--- src/rtl/sensor_pkg.sv ---
// Shared definitions for the S15611 line-packet format, used by both the
// acquisition-side packer and the receive-side parser.
//   - parser FSM state encoding (legacy 3-bit constants, also exported on dbg_state)
//   - default header/footer framing words and default line length
//   - pixel_pair_t: the two 12-bit pixels carried by one data word
//   - pads_clear(): true when the unused nibbles of a data word are zero
package sensor_pkg;

    localparam logic [2:0] ST_IDLE    = 3'd0;
    localparam logic [2:0] ST_TSTAMP  = 3'd1;
    localparam logic [2:0] ST_DATA    = 3'd2;
    localparam logic [2:0] ST_FOOTER  = 3'd3;
    localparam logic [2:0] ST_DISCARD = 3'd4;

    localparam logic [31:0] SENSOR_HEADER = 32'hAAAA_AAAA;
    localparam logic [31:0] SENSOR_FOOTER = 32'h5555_5555;
    localparam int          SENSOR_PIXELS = 1024;

    // hi = even pixel (word bits [27:16]), lo = odd pixel (word bits [11:0])
    typedef struct packed {
        logic [11:0] hi;
        logic [11:0] lo;
    } pixel_pair_t;

    function automatic logic pads_clear(input logic [31:0] word);
        return (word[31:28] == 4'h0) && (word[15:12] == 4'h0);
    endfunction

endpackage

--- src/rtl/sensor_packet_parser_pixel_unpacker.sv ---
// pixel_unpacker: serialises one accepted data word into two pixel beats.
// The even pixel is registered on the load edge, the odd pixel one cycle
// later; lo_pending is high in between and is used upstream to stall the
// stream so a new word can never overlap a pending odd pixel.
// Ports:
//   master_clock, resetn  clock, synchronous active-low reset
//   load                  accepted data word whose pixels are to be emitted
//   pair                  the word's two pixels
//   base_index            pixel index of the even pixel (2k)
//   lo_pending            odd pixel still to be emitted next cycle
//   pixel_data/index/valid  registered pixel output
module pixel_unpacker
    import sensor_pkg::*;
(
    input  logic        master_clock,
    input  logic        resetn,
    input  logic        load,
    input  pixel_pair_t pair,
    input  logic [9:0]  base_index,
    output logic        lo_pending,
    output logic [11:0] pixel_data,
    output logic [9:0]  pixel_index,
    output logic        pixel_valid
);

    logic        lo_pending_q, lo_pending_d;
    logic [11:0] lo_pix_q, lo_pix_d;
    logic [11:0] pix_data_q, pix_data_d;
    logic [9:0]  pix_idx_q, pix_idx_d;
    logic        pix_valid_q, pix_valid_d;

    always_comb begin
        lo_pending_d = 1'b0;
        lo_pix_d     = lo_pix_q;
        pix_data_d   = pix_data_q;
        pix_idx_d    = pix_idx_q;
        pix_valid_d  = 1'b0;
        if (load) begin
            pix_data_d   = pair.hi;
            pix_idx_d    = base_index;
            pix_valid_d  = 1'b1;
            lo_pix_d     = pair.lo;
            lo_pending_d = 1'b1;
        end else if (lo_pending_q) begin
            pix_data_d  = lo_pix_q;
            pix_idx_d   = pix_idx_q + 10'd1;
            pix_valid_d = 1'b1;
        end
    end

    always_ff @(posedge master_clock) begin
        if (!resetn) begin
            lo_pending_q <= 1'b0;
            lo_pix_q     <= '0;
            pix_data_q   <= '0;
            pix_idx_q    <= '0;
            pix_valid_q  <= 1'b0;
        end else begin
            lo_pending_q <= lo_pending_d;
            lo_pix_q     <= lo_pix_d;
            pix_data_q   <= pix_data_d;
            pix_idx_q    <= pix_idx_d;
            pix_valid_q  <= pix_valid_d;
        end
    end

    assign lo_pending  = lo_pending_q;
    assign pixel_data  = pix_data_q;
    assign pixel_index = pix_idx_q;
    assign pixel_valid = pix_valid_q;

endmodule

--- src/rtl/sensor_packet_parser.sv ---
// sensor_packet_parser: AXI4-Stream receive parser for S15611 line packets
// (header, timestamp, PIXELS/2 packed pixel words, footer). Validates
// framing, recovers line timestamp and inter-line period, unpacks pixels,
// counts good and malformed packets and resynchronises on the next header.
// Ports:
//   master_clock, resetn            clock, synchronous active-low reset
//   data_tdata/tvalid/tlast/tready  input stream
//   pixel_data/index/valid          unpacked pixel beats
//   line_timestamp, line_period     current line timestamp, delta to previous good line
//   line_done, line_error           one-cycle pulses per good / malformed packet
//   line_count, error_count         good packets (wraps), bad packets (saturates)
//   dbg_state                       current FSM state
// Build option: PARSER_PAD_CHECK_EN rejects data words with nonzero pad nibbles.
//
// state    | meaning
// IDLE     | hunting for a header word, everything else dropped
// TSTAMP   | next beat is the line timestamp
// DATA     | receiving packed pixel words
// FOOTER   | next beat must be the footer with tlast
// DISCARD  | dropping beats of a malformed packet until tlast
module sensor_packet_parser
    import sensor_pkg::*;
#(
    parameter int          PIXELS       = SENSOR_PIXELS,
    parameter logic [31:0] HEADER_VALUE = SENSOR_HEADER,
    parameter logic [31:0] FOOTER_VALUE = SENSOR_FOOTER
) (
    input  logic        master_clock,
    input  logic        resetn,
    input  logic [31:0] data_tdata,
    input  logic        data_tvalid,
    input  logic        data_tlast,
    output logic        data_tready,
    output logic [11:0] pixel_data,
    output logic [9:0]  pixel_index,
    output logic        pixel_valid,
    output logic [31:0] line_timestamp,
    output logic [31:0] line_period,
    output logic        line_done,
    output logic        line_error,
    output logic [15:0] line_count,
    output logic [15:0] error_count,
    output logic [2:0]  dbg_state
);

    localparam int WCNT_W = (PIXELS / 2 > 1) ? $clog2(PIXELS / 2) : 1;
    localparam logic [WCNT_W-1:0] LAST_WORD = WCNT_W'(PIXELS / 2 - 1);

    logic [2:0]        state_q, state_d;
    logic [WCNT_W-1:0] word_cnt_q, word_cnt_d;
    logic [31:0]       ts_q, ts_d;
    logic [31:0]       prev_ts_q, prev_ts_d;
    logic              have_prev_q, have_prev_d;
    logic [31:0]       period_q, period_d;
    logic              done_q, done_d;
    logic              err_q, err_d;
    logic [15:0]       line_cnt_q, line_cnt_d;
    logic [15:0]       err_cnt_q, err_cnt_d;

    logic              lo_pending;
    logic              accept;
    logic              pad_bad;
    logic              word_load;
    pixel_pair_t       word_pair;

    assign data_tready = resetn && !lo_pending;
    assign accept      = data_tvalid && data_tready;
    assign word_pair   = '{hi: data_tdata[27:16], lo: data_tdata[11:0]};

`ifdef PARSER_PAD_CHECK_EN
    assign pad_bad = !pads_clear(data_tdata);
`else
    logic unused_pad_bits;
    assign unused_pad_bits = ^{data_tdata[31:28], data_tdata[15:12]};
    assign pad_bad = 1'b0;
`endif

    always_comb begin
        state_d     = state_q;
        word_cnt_d  = word_cnt_q;
        ts_d        = ts_q;
        prev_ts_d   = prev_ts_q;
        have_prev_d = have_prev_q;
        period_d    = period_q;
        done_d      = 1'b0;
        err_d       = 1'b0;
        line_cnt_d  = line_cnt_q;
        err_cnt_d   = err_cnt_q;
        word_load   = 1'b0;
        // flagged packets: a tlast beat already ends the packet, otherwise drain it
        if (accept) begin
            case (state_q)
                ST_IDLE: begin
                    if (data_tdata == HEADER_VALUE && !data_tlast) begin
                        state_d    = ST_TSTAMP;
                        word_cnt_d = '0;
                    end
                end
                ST_TSTAMP: begin
                    ts_d = data_tdata;
                    if (data_tlast) begin
                        err_d   = 1'b1;
                        state_d = ST_IDLE;
                    end else begin
                        state_d = ST_DATA;
                    end
                end
                ST_DATA: begin
                    word_load = !pad_bad;
                    if (pad_bad || data_tlast) begin
                        err_d   = 1'b1;
                        state_d = data_tlast ? ST_IDLE : ST_DISCARD;
                    end else if (word_cnt_q == LAST_WORD) begin
                        state_d = ST_FOOTER;
                    end else begin
                        word_cnt_d = word_cnt_q + 1'b1;
                    end
                end
                ST_FOOTER: begin
                    if (data_tdata == FOOTER_VALUE && data_tlast) begin
                        done_d      = 1'b1;
                        line_cnt_d  = line_cnt_q + 16'd1;
                        period_d    = have_prev_q ? (ts_q - prev_ts_q) : 32'd0;
                        prev_ts_d   = ts_q;
                        have_prev_d = 1'b1;
                        state_d     = ST_IDLE;
                    end else begin
                        err_d   = 1'b1;
                        state_d = data_tlast ? ST_IDLE : ST_DISCARD;
                    end
                end
                ST_DISCARD: begin
                    if (data_tlast) begin
                        state_d = ST_IDLE;
                    end
                end
                default: state_d = ST_IDLE;
            endcase
        end
        if (err_d && err_cnt_q != 16'hFFFF) begin
            err_cnt_d = err_cnt_q + 16'd1;
        end
    end

    always_ff @(posedge master_clock) begin
        if (!resetn) begin
            state_q     <= ST_IDLE;
            word_cnt_q  <= '0;
            ts_q        <= '0;
            prev_ts_q   <= '0;
            have_prev_q <= 1'b0;
            period_q    <= '0;
            done_q      <= 1'b0;
            err_q       <= 1'b0;
            line_cnt_q  <= '0;
            err_cnt_q   <= '0;
        end else begin
            state_q     <= state_d;
            word_cnt_q  <= word_cnt_d;
            ts_q        <= ts_d;
            prev_ts_q   <= prev_ts_d;
            have_prev_q <= have_prev_d;
            period_q    <= period_d;
            done_q      <= done_d;
            err_q       <= err_d;
            line_cnt_q  <= line_cnt_d;
            err_cnt_q   <= err_cnt_d;
        end
    end

    pixel_unpacker u_unpacker (
        .master_clock (master_clock),
        .resetn       (resetn),
        .load         (word_load),
        .pair         (word_pair),
        .base_index   (10'({word_cnt_q, 1'b0})),
        .lo_pending   (lo_pending),
        .pixel_data   (pixel_data),
        .pixel_index  (pixel_index),
        .pixel_valid  (pixel_valid)
    );

    assign line_timestamp = ts_q;
    assign line_period    = period_q;
    assign line_done      = done_q;
    assign line_error     = err_q;
    assign line_count     = line_cnt_q;
    assign error_count    = err_cnt_q;
    assign dbg_state      = state_q;

endmodule

--- config.mk ---
export PLATFORM = asap7
export DESIGN_NAME = sensor_packet_parser
export DESIGN_NICKNAME = d
export VERILOG_FILES = /design/src/rtl/sensor_pkg.sv /design/src/rtl/sensor_packet_parser_pixel_unpacker.sv /design/src/rtl/sensor_packet_parser.sv
export SDC_FILE = /design/constraint.sdc
export NUM_CORES = 1
export LEC_CHECK = 0
export ABC_AREA = 0
export BUFFER_PORTS_ARGS = -buffer_cell BUFx2_ASAP7_75t_R
export CAP_MARGIN = 20
export CORE_MARGIN = 1
export CORE_UTILIZATION = 33
export CORNER = BC
export DETAILED_ROUTE_END_ITERATION = 7
export PLACE_DENSITY = 0.51
export SLEW_MARGIN = 20
export SYNTH_ARGS = -nofsm -noshare
export SYNTH_HDL_FRONTEND = slang
export SYNTH_HIERARCHICAL = 1
export SYNTH_MINIMUM_KEEP_SIZE = 0
export SYNTH_SLANG_ARGS = --single-unit
--- constraint.sdc ---
# times in ps, capacitances in fF
create_clock -name master_clock -period 797 [get_ports master_clock]
set_clock_uncertainty 5 [all_clocks]
set_input_delay 79.7 -clock master_clock [delete_from_list [all_inputs] [get_ports master_clock]]
set_output_delay 79.7 -clock master_clock [all_outputs]
set_load 5 [all_outputs]
# After elaboration in Yosys (flattened, before gate mapping)
# Cells that the tools add are included.
[classes] magnitude_cmp=0 bitwise_logic=1 mul=0 shifts=0 div_mod_pow=0 n_eq_ne=13 muxes=27 n_reduce_logical=17 n_addsub=5
[ops] cell="adder 16 x 1 -> 16 bit (second input constant)" n=2
[ops] cell="equality test 32 x 31 -> 1 bit (second input constant)" n=1
[ops] cell="equality test 32 bit (second input constant)" n=1
[ops] cell="2-to-1 mux 32 bit" n=1
[ops] cell="subtractor 32 bit" n=1
[ops] cell="2-to-1 mux 9 bit" n=3
[ops] cell="2-to-1 mux 12 bit" n=2
[ops] cell="2-to-1 mux 10 bit" n=2
[ops] cell="2-to-1 mux 3 bit" n=6
[ops] cell="case mux 9 bit (2 select lines)" n=1
[ops] cell="inequality test 16 bit (second input constant)" n=1
[ops] cell="case mux 3 bit (5 select lines)" n=1
[ops] cell="adder 10 x 1 -> 10 bit (second input constant)" n=1
[ops] cell="adder 9 x 1 -> 9 bit (second input constant)" n=1
[ops] cell="equality test 9 bit (second input constant)" n=1
[ops] cell="2-to-1 mux 1 bit" n=9
[ops] cell="inequality test 2 bit (second input constant)" n=4
[ops] cell="equality test 3 x 2 -> 1 bit (second input constant)" n=2
[ops] cell="AND reduction 3 bit" n=2
[ops] cell="logical AND 1 bit" n=5
[ops] cell="AND reduction 5 bit" n=1
[ops] cell="AND reduction 4 bit" n=1
[ops] cell="nonzero test 2 bit" n=2
[ops] cell="OR reduction 2 bit" n=2
[ops] cell="other kinds (9)" n=10
[totals] regBits=179 input_bits=36 latch_bits=0 n_memories=0 wordCells=79 mem_bits_rw=0 romBits=0 out_inout_bits=125

# Logic depth before layout (Yosys ltp)
[logic_depth] ltp_word=6 ltp_mapped=13 ltp_nobuf=11

# By module
# The synthesis kept the hierarchy.
[by_module_without_submodules] module="sensor_packet_parser" cells_per_inst=981 area_each_um2=122.268 n_inst=1 seq_area_each_um2=41.699
[by_module_without_submodules] module="pixel_unpacker" cells_per_inst=203 area_each_um2=25.005 n_inst=1 seq_area_each_um2=10.498

# Least setup slack after synthesis
# Ideal clock, no wire load.
[synth_timing] path_kind="input to register" from="input port data_tdata[31]" to="register line_cnt_q[15] (netlist: line_count[15])" setup_ps=15.0 path_slack_ps=474.1 arrival_time_ps=302.8 n_path_buf=0 required_ps=777.0 stages=9 path_cell_list="OR2x2 -> OR5x1 -> OR3x1 -> OR4x1 -> OR3x1 -> OR4x1 -> OR5x1 -> XNOR2x1 -> AND2x2"
[synth_between] elab_chain_len=3
[synth_rtl] element="start, declared" line="sensor_packet_parser.sv:30" rtl="input logic [31:0] data_tdata,"
[synth_rtl] element="equality test 32 x 31 -> 1 bit" line="sensor_packet_parser.sv:120" rtl="if (data_tdata == FOOTER_VALUE && data_tlast) begin"
[synth_rtl] element="logical AND 1 bit" line="sensor_packet_parser.sv:120"
[synth_rtl] element="AND reduction 3 bit (no line)"
[synth_rtl] element="end signal, assigned" line="sensor_packet_parser.sv:166" rtl="line_cnt_q <= line_cnt_d;"
[synth_rtl] element="end, declared" line="sensor_packet_parser.sv:57" rtl="logic [15:0] line_cnt_q, line_cnt_d;"
# Every way passes these cells.
# A chain may end at the register's enable or synchronous reset.

# Worst setup path in the final report
[layout_timing] from="register u_unpacker.lo_pending_q (netlist: u_unpacker/lo_pending)" to="register period_q[24] (netlist: line_period[24])"
[layout_between] elab_chain_len=4
[layout_rtl] element="start, declared" line="sensor_packet_parser_pixel_unpacker.sv:26" rtl="logic lo_pending_q, lo_pending_d;"
[layout_rtl] element="start signal, assigned" line="sensor_packet_parser_pixel_unpacker.sv:59" rtl="lo_pending_q <= lo_pending_d;"
[layout_rtl] element="logical NOT 1 bit" line="sensor_packet_parser.sv:66" rtl="assign data_tready = resetn && !lo_pending;"
[layout_rtl] element="logical AND 1 bit" line="sensor_packet_parser.sv:66"
[layout_rtl] element="logical AND 1 bit" line="sensor_packet_parser.sv:67" rtl="assign accept = data_tvalid && data_tready;"
[layout_rtl] element="AND reduction 3 bit (no line)"
[layout_rtl] element="end signal, assigned" line="sensor_packet_parser.sv:163" rtl="period_q <= period_d;"
[layout_rtl] element="end, declared" line="sensor_packet_parser.sv:54" rtl="logic [31:0] period_q, period_d;"
# Every way passes these cells.

==> metrics.md <==
| Metric | Value |
|---|---|
| DR DRC count | `0` |
| CTS tree | `done` |
| Fillers | `roughly 2200` |
| Clock tree buffer depth | `2` |
| Gr ovfl total | `0` |
| Detailed-routed wire length on M3 | `1650 um` |
| Reg2Reg Setup Slack | `299 ps` |
| Least-Margin Pin Slew | `218 ps` |
| Setup Fix Bufs, Post-CTS | `0` |
| Pre-antenna DRT Iters | `3` |
| DRT Wirelength | `3620 um` |
| P_leak | `120 nW` |
| CP Launch Type | `register` |
| N_diodes | `0` |
| Area Overhead vs Synth | `12.9%` |
| Reg2reg start | `u_unpacker/lo_pending$_SDFF_PN0_` |
| Synth Flop Type | `DFFHQNx1` |
| Hold WC Path Type | `in2reg` |
| Post-Synthesis Cells | `around 1200` |
| Startpoint of the worst hold path | `data_tdata[28]` |
| PortBufs | `between 150 and 200` |
| Post-synth top cells | `DFFHQNx1, INVx1, NAND2x1` |
| Largest net degree at the start of global routing | `between 100 and 150` |
| Data required time of the worst path | `844 ps` |
| Width of the die | `23.1 um` |
| # H-tree levels | `4` |
| Wire length on M2 | `1630 um` |
| Nets@finish | `around 1400` |
| Number of routed nets with antenna violations | `0` |
| Dpl cells | `around 1500` |
| Setup CP Type | `reg2reg` |
| I/O pin cnt | `161` |
| VDD IR max | `1.97 mV` |
| Routability cong. | `0.564` |
| Core area | `438 um2` |
| Final setup vio count | `0` |
| Power per cell area | `4190 mW/mm2` |
| Post-CTS sizing | `0` |
| Die Y | `23.1 um` |
| Critical-path maximum fanout | `50` |
| Flops & latches, synth | `179` |
| Hold buffer count at CTS | `0` |
| CP arrival | `545 ps` |
| Worst R2R Path Depth | `11` |
| Worst hold slack | `29.2 ps` |
| Slew headroom | `0.319` |
| HPWL after DPL | `~2800 um` |
| Worst-Skew Late Latency | `67 ps` |
| Run status | `complete, no violations` |
| Layout cell share with drive strength beyond 1 | `0.432` |
| Hold path endpoint | `line_timestamp[28]$_SDFFE_PN0P_` |
| Via count | `10800` |
| Final Cycle Share | `0.624` |
| Global-route wire length before repair | `5400 um` |
| Power after layout | `696 uW` |
| Gr usage total | `0.0818` |
| Max_cap viols | `0` |
| Synth cell types | `43` |
| Syn nets | `1221` |
| Syn. warnings | `33` |
| RSZ-0062 raised after global routing | `no` |
| Per-cell routed wire length | `2.44 um` |
| Synth area leaders | `DFFHQNx1, OA211x2, NAND2x1` |
| Vias in the first global route | `9666` |
| Area leader, netlist | `DFFHQNx1` |
| Sequential-to-total area share from yosys stat | `0.354` |
| M4 wire len | `219 um` |
| Top-count cell post-synth | `DFFHQNx1` |
| Die area | `535 um2` |
| Worst R2R End | `line_period[24]$_SDFFE_PN0P_` |
| Avg Cell Area, Syn | `0.124 um2` |
| Top cell type's share of synthesized area | `0.354` |
| CTS clk-pin slew, worst paths | `14 ps` |
| FP Rows | `between 70 and 80` |
| Setup TNS | `0 ps` |
| Starting Density | `0.336` |
| Async set-or-reset flop fraction in the synthesized netlist | `0` |
| Crit end category | `register` |
| Mapped Area | `about 150 um2` |
| Slew Viols, Final | `0` |
| Clock root buffer | `BUFx4` |
| Fin. Hold Viols | `0` |
| Clk sink count | `between 150 and 200` |
| Worst hold path stage count | `2` |
| Num CTS Buffers | `17` |
| Starting DRT DRC Count | `264` |
| Finished Layout Cells | `1482` |
| Vias per cell | `7.28` |
| Final min period | `498 ps` |
| FMAX | `2010 MHz` |
how the worst max path moves through the flow:
stage | startpoint | endpoint | slack (ps) | cells past startpoint
detailed placement | u_unpacker/lo_pending$_SDFF_PN0_ | line_period[24]$_SDFFE_PN0P_ | 306 | 11
finish | u_unpacker/lo_pending$_SDFF_PN0_ | line_period[24]$_SDFFE_PN0P_ | 299 | 11
CTS | u_unpacker/lo_pending$_SDFF_PN0_ | line_period[24]$_SDFFE_PN0P_ | 300 | 11
global placement | u_unpacker/lo_pending$_SDFF_PN0_ | line_period[24]$_SDFFE_PN0P_ | 313 | 11
floorplan | data_tdata[31] | line_count[15]$_SDFFE_PN0P_ | 474 | 9
global route | u_unpacker/lo_pending$_SDFF_PN0_ | line_period[24]$_SDFFE_PN0P_ | 278 | 11
critical path, cell delays in order, from the launching register on:
cell	delay [ps]
DFFHQNx1	109
INVx1	24
INVx1	15
AND2x2	18
NAND2x1	15
OR4x1	29
OR3x2	64
INVx1	75
AND2x2	40
INVx2	24
OR3x1	28
AOI21x1	9
registers in the layout, indices dropped and copies added, names as in the netlist, 9 cells and up:
register                flops
line_period                32
line_timestamp             32
prev_ts_q                  32
error_count                16
line_count                 16
u_unpacker/lo_pix_q        12
u_unpacker/pixel_data      12
u_unpacker/pixel_index     10
word_cnt_q                  9
routing by layer:
layer,track usage,vias up,part of all wire
M7,0,-,0
M5,0.0262,0,0.032
M3,0.150,471,0.46
M4,0.0266,113,0.061
M6,0,0,0
M2,0.199,5941,0.45
M1,-,4271,-
final cells by class:
type	count	area, um2	share of cell area
tie	1	0.0437	0.000263
multi-input combinational	774	83.4	0.501
clock inverter	6	0.569	0.00342
clock buffer	26	5.57	0.0335
timing repair buffer	164	12.3	0.0737
sequential	179	52.2	0.314
tap	154	4.49	0.0270
inverter	178	7.80	0.0469
metrics by stage:
step	setup WS (ps)	utilization	cell area [um2]
global placement	313	0.365	160
floorplan	474	-	147
global route	278	0.380	166
CTS	300	0.380	166
detailed placement	306	0.366	160
finish	299	0.380	166
placed cells by master (no fill, tap or decap), types with 3 or more instances in the layout:
master / netlist / routed
AND3x1: 39 / 39
OR5x1: 9 / 9
AND4x1: 17 / 17
BUFx4f: 2 / 3
INVx3: 0 / 3
AOI21x1: 10 / 10
XOR2x2: 12 / 12
AO32x1: 9 / 9
OR2x2: 28 / 28
AOI211x1: 3 / 3
AO22x1: 19 / 19
BUFx24: 0 / 3
OAI22x1: 8 / 8
OR4x1: 22 / 21
BUFx10: 0 / 17
AND5x1: 3 / 3
OA21x2: 40 / 40
NOR3x1: 3 / 3
BUFx2: 49 / 160
INVx6: 0 / 3
DFFHQNx1: 179 / 179
OA211x2: 113 / 113
AND2x2: 96 / 96
MAJx2: 13 / 13
AO221x1: 6 / 6
XNOR2x1: 3 / 3
NOR2x1: 20 / 20
XNOR2x2: 62 / 62
OR4x2: 2 / 3
NAND3x1: 3 / 3
INVx1: 177 / 177
OR3x1: 30 / 29
NAND2x1: 116 / 116
OAI21x1: 23 / 23
AO21x1: 54 / 54
power breakdown:
part	internal [mW]	total, mW	switching [mW]	leakage (nW)
clock network	0.202	0.341	0.139	5.78
logic	0.00486	0.0169	0.0120	85.2
registers	0.338	0.338	0.00000000128	29.5
kinds of logic after synthesis:
family          synth area share
simple gates               0.242
compound gates             0.227
buf+inv                   0.0794
flops                      0.354
xor+xnor                  0.0842
fa+ha+maj                 0.0130
other cells             0.000297
Power figures use the tool's default switching activity.
